### src/rtl/bayer_window_5x5.sv
// bayer_window_5x5
//   Raster-to-window front end for CFA processing. Pixels arrive in raster
//   order, one per pix_valid cycle. Four line buffers plus a small column
//   shift register build a 5x5 neighbourhood. Every fully interior window
//   (centre at least two pixels from every edge) is presented for one cycle.
//
// Ports
//   clk        rising-edge clock
//   rst        synchronous reset, active high
//   pix_in     raster pixel, left->right, top->bottom
//   pix_valid  pixel valid; low = stall, nothing advances
//   sof        first pixel of frame (only sampled with pix_valid)
//   win_valid  window outputs valid this cycle
//   p_<r>_<c>  25 window pixels; r = row, c = column offset from centre
//   win_row    image row of the window centre
//   win_col    image column of the window centre
//   frame_done one-cycle pulse after the last pixel of a frame is accepted
module bayer_window_5x5 #(
   parameter int PIX_W = 12,
   parameter int IMG_W = 64,
   parameter int IMG_H = 64,
   parameter int CNT_W = 7
) (
   input  logic             clk,
   input  logic             rst,
   input  logic [PIX_W-1:0] pix_in,
   input  logic             pix_valid,
   input  logic             sof,
   output logic             win_valid,
   output logic [PIX_W-1:0] p_m2_m2, p_m2_m1, p_m2_p0, p_m2_p1, p_m2_p2,
   output logic [PIX_W-1:0] p_m1_m2, p_m1_m1, p_m1_p0, p_m1_p1, p_m1_p2,
   output logic [PIX_W-1:0] p_p0_m2, p_p0_m1, p_p0_p0, p_p0_p1, p_p0_p2,
   output logic [PIX_W-1:0] p_p1_m2, p_p1_m1, p_p1_p0, p_p1_p1, p_p1_p2,
   output logic [PIX_W-1:0] p_p2_m2, p_p2_m1, p_p2_p0, p_p2_p1, p_p2_p2,
   output logic [CNT_W-1:0] win_row,
   output logic [CNT_W-1:0] win_col,
   output logic             frame_done
);

   localparam int AW = (IMG_W > 1) ? $clog2(IMG_W) : 1;
   localparam logic [CNT_W-1:0] COL_LAST = CNT_W'(IMG_W - 1);
   localparam logic [CNT_W-1:0] ROW_LAST = CNT_W'(IMG_H - 1);
   localparam logic [CNT_W-1:0] ONE      = CNT_W'(1);
   localparam logic [CNT_W-1:0] TWO      = CNT_W'(2);
   localparam logic [CNT_W-1:0] FOUR     = CNT_W'(4);

   logic             accept;
   logic [CNT_W-1:0] col_q, row_q, col_d, row_d;
   logic [CNT_W-1:0] eff_col, eff_row;
   logic [AW-1:0]    wr_addr, rd_addr;
   logic             win_valid_d;

   logic [PIX_W-1:0] lb_rd   [4];   // LBk read data = pixel(row-1-k, col)
   logic [PIX_W-1:0] lb_wr   [4];
   logic [PIX_W-1:0] col_new [5];   // incoming p2 column, index 0 = row m2
   logic [PIX_W-1:0] sh_q    [4][5];// last four columns [col][row], 0 = oldest
   logic [PIX_W-1:0] win_q   [5][5];// presented window [row][col]
   logic [CNT_W-1:0] win_row_q, win_col_q;
   logic             win_valid_q, frame_done_q;

   assign accept  = pix_valid & ~rst;
   // sof forces the accepted pixel to (0,0), resynchronising mid-frame.
   assign eff_col = sof ? '0 : col_q;
   assign eff_row = sof ? '0 : row_q;

   always_comb begin
      col_d = eff_col + ONE;
      row_d = eff_row;
      if (eff_col == COL_LAST) begin
         col_d = '0;
         row_d = (eff_row == ROW_LAST) ? '0 : eff_row + ONE;
      end
   end

   // The RAM read is registered, so each accept prefetches the column the
   // next pixel will use. A resync via sof breaks the prefetch once, but the
   // wrong data only lands in entries standing for rows above the new frame,
   // which the validity gating never lets out.
   assign wr_addr = eff_col[AW-1:0];
   assign rd_addr = col_d[AW-1:0];

   assign win_valid_d = accept && (eff_row >= FOUR) && (eff_col >= FOUR);

   always_ff @(posedge clk) begin
      if (rst) begin
         col_q <= '0;
         row_q <= '0;
      end else if (accept) begin
         col_q <= col_d;
         row_q <= row_d;
      end
   end

   assign lb_wr[0] = pix_in;

   genvar gi;
   generate
      for (gi = 1; gi < 4; gi++) begin : g_chain
         assign lb_wr[gi] = lb_rd[gi-1];
      end

      for (gi = 0; gi < 4; gi++) begin : g_lb
         logic [PIX_W-1:0] mem [IMG_W];
         logic [PIX_W-1:0] rd_q;
         always_ff @(posedge clk) begin
            if (accept)
               mem[wr_addr] <= lb_wr[gi];
            if (rst)
               rd_q <= '0;
            else if (accept)
               rd_q <= mem[rd_addr];
         end
         assign lb_rd[gi]   = rd_q;
         assign col_new[gi] = lb_rd[3-gi];
      end
   endgenerate

   assign col_new[4] = pix_in;

   always_ff @(posedge clk) begin
      if (rst) begin
         for (int c = 0; c < 4; c++)
            for (int r = 0; r < 5; r++)
               sh_q[c][r] <= '0;
      end else if (accept) begin
         for (int r = 0; r < 5; r++) begin
            for (int c = 0; c < 3; c++)
               sh_q[c][r] <= sh_q[c+1][r];
            sh_q[3][r] <= col_new[r];
         end
      end
   end

   // Presented window only loads on an emitted window so it holds otherwise.
   always_ff @(posedge clk) begin
      if (rst) begin
         for (int r = 0; r < 5; r++)
            for (int c = 0; c < 5; c++)
               win_q[r][c] <= '0;
         win_row_q    <= '0;
         win_col_q    <= '0;
         win_valid_q  <= 1'b0;
         frame_done_q <= 1'b0;
      end else begin
         win_valid_q  <= win_valid_d;
         frame_done_q <= accept && (eff_row == ROW_LAST) && (eff_col == COL_LAST);
         if (win_valid_d) begin
            for (int r = 0; r < 5; r++) begin
               for (int c = 0; c < 4; c++)
                  win_q[r][c] <= sh_q[c][r];
               win_q[r][4] <= col_new[r];
            end
            win_row_q <= eff_row - TWO;
            win_col_q <= eff_col - TWO;
         end
      end
   end

   assign win_valid  = win_valid_q;
   assign frame_done = frame_done_q;
   assign win_row    = win_row_q;
   assign win_col    = win_col_q;

   assign p_m2_m2 = win_q[0][0];
   assign p_m2_m1 = win_q[0][1];
   assign p_m2_p0 = win_q[0][2];
   assign p_m2_p1 = win_q[0][3];
   assign p_m2_p2 = win_q[0][4];
   assign p_m1_m2 = win_q[1][0];
   assign p_m1_m1 = win_q[1][1];
   assign p_m1_p0 = win_q[1][2];
   assign p_m1_p1 = win_q[1][3];
   assign p_m1_p2 = win_q[1][4];
   assign p_p0_m2 = win_q[2][0];
   assign p_p0_m1 = win_q[2][1];
   assign p_p0_p0 = win_q[2][2];
   assign p_p0_p1 = win_q[2][3];
   assign p_p0_p2 = win_q[2][4];
   assign p_p1_m2 = win_q[3][0];
   assign p_p1_m1 = win_q[3][1];
   assign p_p1_p0 = win_q[3][2];
   assign p_p1_p1 = win_q[3][3];
   assign p_p1_p2 = win_q[3][4];
   assign p_p2_m2 = win_q[4][0];
   assign p_p2_m1 = win_q[4][1];
   assign p_p2_p0 = win_q[4][2];
   assign p_p2_p1 = win_q[4][3];
   assign p_p2_p2 = win_q[4][4];

endmodule

### config.mk
export PLATFORM = ihp-sg13g2
export DESIGN_NAME = bayer_window_5x5
export DESIGN_NICKNAME = d
export VERILOG_FILES = /design/src/rtl/bayer_window_5x5.sv
export SDC_FILE = /design/constraint.sdc
export NUM_CORES = 2
export LEC_CHECK = 0
export ABC_CLOCK_PERIOD_IN_PS = 2120
export BUFFER_PORTS_ARGS = -buffer_cell sg13g2_buf_2
export CAP_MARGIN = 20
export CORE_MARGIN = 22
export CORE_UTILIZATION = 55
export DETAILED_ROUTE_END_ITERATION = 10
export PLACE_DENSITY = 0.74
export SLEW_MARGIN = 15
export SYNTH_ARGS = -nofsm -noshare
export SYNTH_HDL_FRONTEND = slang
export SYNTH_SLANG_ARGS = --single-unit
export TNS_END_PERCENT = 50
### constraint.sdc
create_clock -name clk -period 2.12 [get_ports clk]
set_input_delay 0.424 -clock clk [delete_from_list [all_inputs] [get_ports clk]]
set_output_delay 0.424 -clock clk [all_outputs]
set_load 0.05 [all_outputs]
==> results.md <==
* Status: finished with violations
* Failing checks: fanout limit
* Die W at 810 um
* Seq/Total Area, Yosys at 56.0%
* Synthesized area at 0.323 mm2
* I/O Pins at 332
* Area of the multi-input gates at 0.119 mm2
* Fin. Hold Viols at 0
* Net count reported at finish at 20443
* Routed Antenna Nets at 0
* Required @ worst endpoint at 2.53 ns
* Average size of a mapped cell at 22.3 um2
* Max FO, Critical Path at 8
* DR iter-0 viols at 9365
* Leakage Power at 14900 nW
* Final HPWL DP at 613000 um
* CORE AREA at 0.585 mm2
* Yosys reg bits at 3690
* Share of the synthesized area in the top cell type at 56.0%
* Largest net degree at the start of global routing at 17
* Critical path startpoint category: register
* Final slew viol count at 0
* Vias in the first global route at 131192
* Flop2flop setup slack at 0.008 ns
* Die area at 0.657 mm2
* Crit-path max cell delay at 0.34 ns
* CTS sink count at 3690
* Final Skew at 0.0316 ns
* Yosys warns at 2
* Most used standard cell by instance count after synthesis: dfrbpq_1
* Routed WL at 806000 um
* Seq. cell area at 0.181 mm2
* Max-cap viol count at 0
* Htree depth at 7
* Die Span Y at 810 um
* Achievable Freq at 0.473 GHz
* CTS Buffer Depth at 5
* Tcrit/Tclk final at 99.6%
* Area leader, netlist: dfrbpq_1
* PwrDens at 432 mW/mm2
* Area growth from synthesis to layout at 23.4%
* Share of post-route cells with drive strength above 1 at 12.1%
* Crit. End Element: register
* Critical path class: reg -> reg
* Port Buffer Count at 331
* GRT Total Usage at 15.3%
* Rows at 202
* Post-layout util at 68.1%
* CTS buffer count at 659
* Routed via count at 130502
* Initial Utilization at 55.2%
* CTS root buffer: buf_16
* Initial antenna violation count at 11
* RSZ-0062 raised after global routing: true
* First-pass GRT wire length at 1130000 um
* Fillers at 24892
* DRC at 0
* CTS tree: done
* Initial DRT Pass Iterations at 7
* Grt total ovfl at 0
* Worst slew margin at 70.7%
* WL/cell at 39.3 um
* Final setup viols at 0
* Critical path's slowest cell: o21ai_1
* Commonest cells post-synth: dfrbpq_1 (3690), mux2_1 (3596), nand2_1 (976)
* # Taps at 0
* Placed Instance Area at 0.365 mm2
* Max-fanout violation count at 7
* Top cells by area, synth: dfrbpq_1 (56%), mux2_1 (20%), buf_8 (2.9%)
* Via density per instance at 6.37
* Peak VDD IR at 0.0109 V
* Final Instance Area at 0.399 mm2
* Critical path, cell by cell: buf_4, nor2b_1, mux2_2, buf_8, buf_4, buf_2, nand4_1, nand3_1, o21ai_1, o21ai_1, nand4_1
* Placer Congestion at 0.552
* Clock-pin slew on the worst setup and hold paths at 0.03 ns
* Distinct cell type count after synthesis at 41
* Post-synth top flop: dfrbpq_1
* Worst Hold Class: in -> reg
* Tightest Pin Transition at 0.734 ns
* Worst Path Arrival at 2.52 ns
* Worst skew pair latency at 0.57 ns
* Cell count after synthesis at 14482
* Fin crit period at 2.11 ns
metrics by stage:
| step | total power [W] | hold slack [ns] | worst slack (ns) | cells | setup TNS, ns |
|---|---|---|---|---|---|
| after floorplan | 0.0991 | 0.263 | 0.453 | 18171 | 0 |
| after global placement | 0.101 | 0.272 | -0.447 | 19710 | -32.92 |
| after detailed placement | 0.101 | 0.271 | -0.477 | 19724 | -52.01 |
| after CTS | 0.171 | 0.0187 | -0.0111 | 20449 | -0.0111 |
| after global routing | 0.175 | 0.00509 | -0.0613 | 20481 | -1.46 |
| final | 0.172 | 0.254 | 0.00792 | 20485 | 0 |
critical path, delay by kind of cell, from the launching register on:
kind	cells	cell delay, ns
and+or+nand+nor	4	0.51
muxes	1	0.18
DFF	1	0.25
buffers and inverters	4	0.62
AOI/OAI and AO/OA	2	0.39
cell usage in the layout, fill, tap and decap left out, types with 14 or more instances in the layout:
cell type	count
nor2_1	215
nor2b_1	22
inv_1	72
or2_1	78
a221oi_1	364
nand4_1	157
nor3_1	93
a22oi_1	548
and3_1	15
buf_16	828
buf_4	303
mux2_1	3591
a21o_1	172
buf_2	802
or4_1	17
o21ai_1	895
nand2_1	970
buf_8	462
nand2_2	24
nand3_1	216
tiehi	3690
a21oi_1	711
and2_1	32
nor2_2	14
nand3b_1	428
buf_1	1612
nand2b_1	357
dfrbpq_1	3688
state kept, by name, indices dropped and copies added (netlist names):
signal,cells
win_valid,1
col_q,7
win_q,300
sh_q,240
frame_done,1
g_lb.rd_q,48
win_col,7
g_lb.mem,3072
row_q,7
win_row,7
what timing repair did:
item,CTS,global route
resized for setup,60,164
endpoints found under the hold margin,12,0
setup buffers,11,31
pin swaps,17,58
hold buffers,5,0
setup endpoints to repair,248,425
final timing paths:
path | to | start | depth (start not counted)
hold reg to reg | win_q[0][57]$_SDFFCE_PN0P_ | sh_q[0][57]$_DFFE_PP_ | 2
setup / recovery | g_lb[1].rd_q[2]$_SDFFE_PP0P_ | col_q[2]$_SDFFE_PP0P_ | 11
setup reg to reg | g_lb[1].rd_q[2]$_SDFFE_PP0P_ | col_q[2]$_SDFFE_PP0P_ | 11
hold / removal | col_q[4]$_SDFFE_PP0P_ | rst | 3
area by class of cell:
cell class | instances | share of cell area (%)
Tie cell | 3690 | 6.72
Sequential cell | 3690 | 45.4
Timing Repair Buffer | 3301 | 9.96
Inverter | 77 | 0.107
Multi-Input combinational cell | 9008 | 29.8
Antenna cell | 8 | 0.0109
Clock buffer | 711 | 8.08
metal layers:
metal	vias up	wire length, um	GRT usage (%)
Metal5	-	5180	0.244
Metal4	221	50800	1.36
Metal3	5242	368000	25.5
Metal2	61866	382000	34.8
Metal1	63173	-	-
cells by family (layout without fill, tap and decap cells):
kind of cell              after synthesis  count (layout)  share of synthesized area, %
and+or+nand+nor                      2687            2687                          7.56
muxes                                3608            3608                          20.3
other                                   1            3698                       0.00225
xor gates and xnor gates               14              14                        0.0629
buffers and inverters                1783            4089                          7.35
AOI/OAI and AO/OA                    2699            2699                          8.69
DFF                                  3690            3690                          56.0
report_power, final:
part           internal [W]  switching (W)  total, W
registers            0.0949       0.000291    0.0952
logic               0.00165        0.00349   0.00515
clock network        0.0487         0.0230    0.0717
No activity file was read; power rests on OpenSTA's default activity.
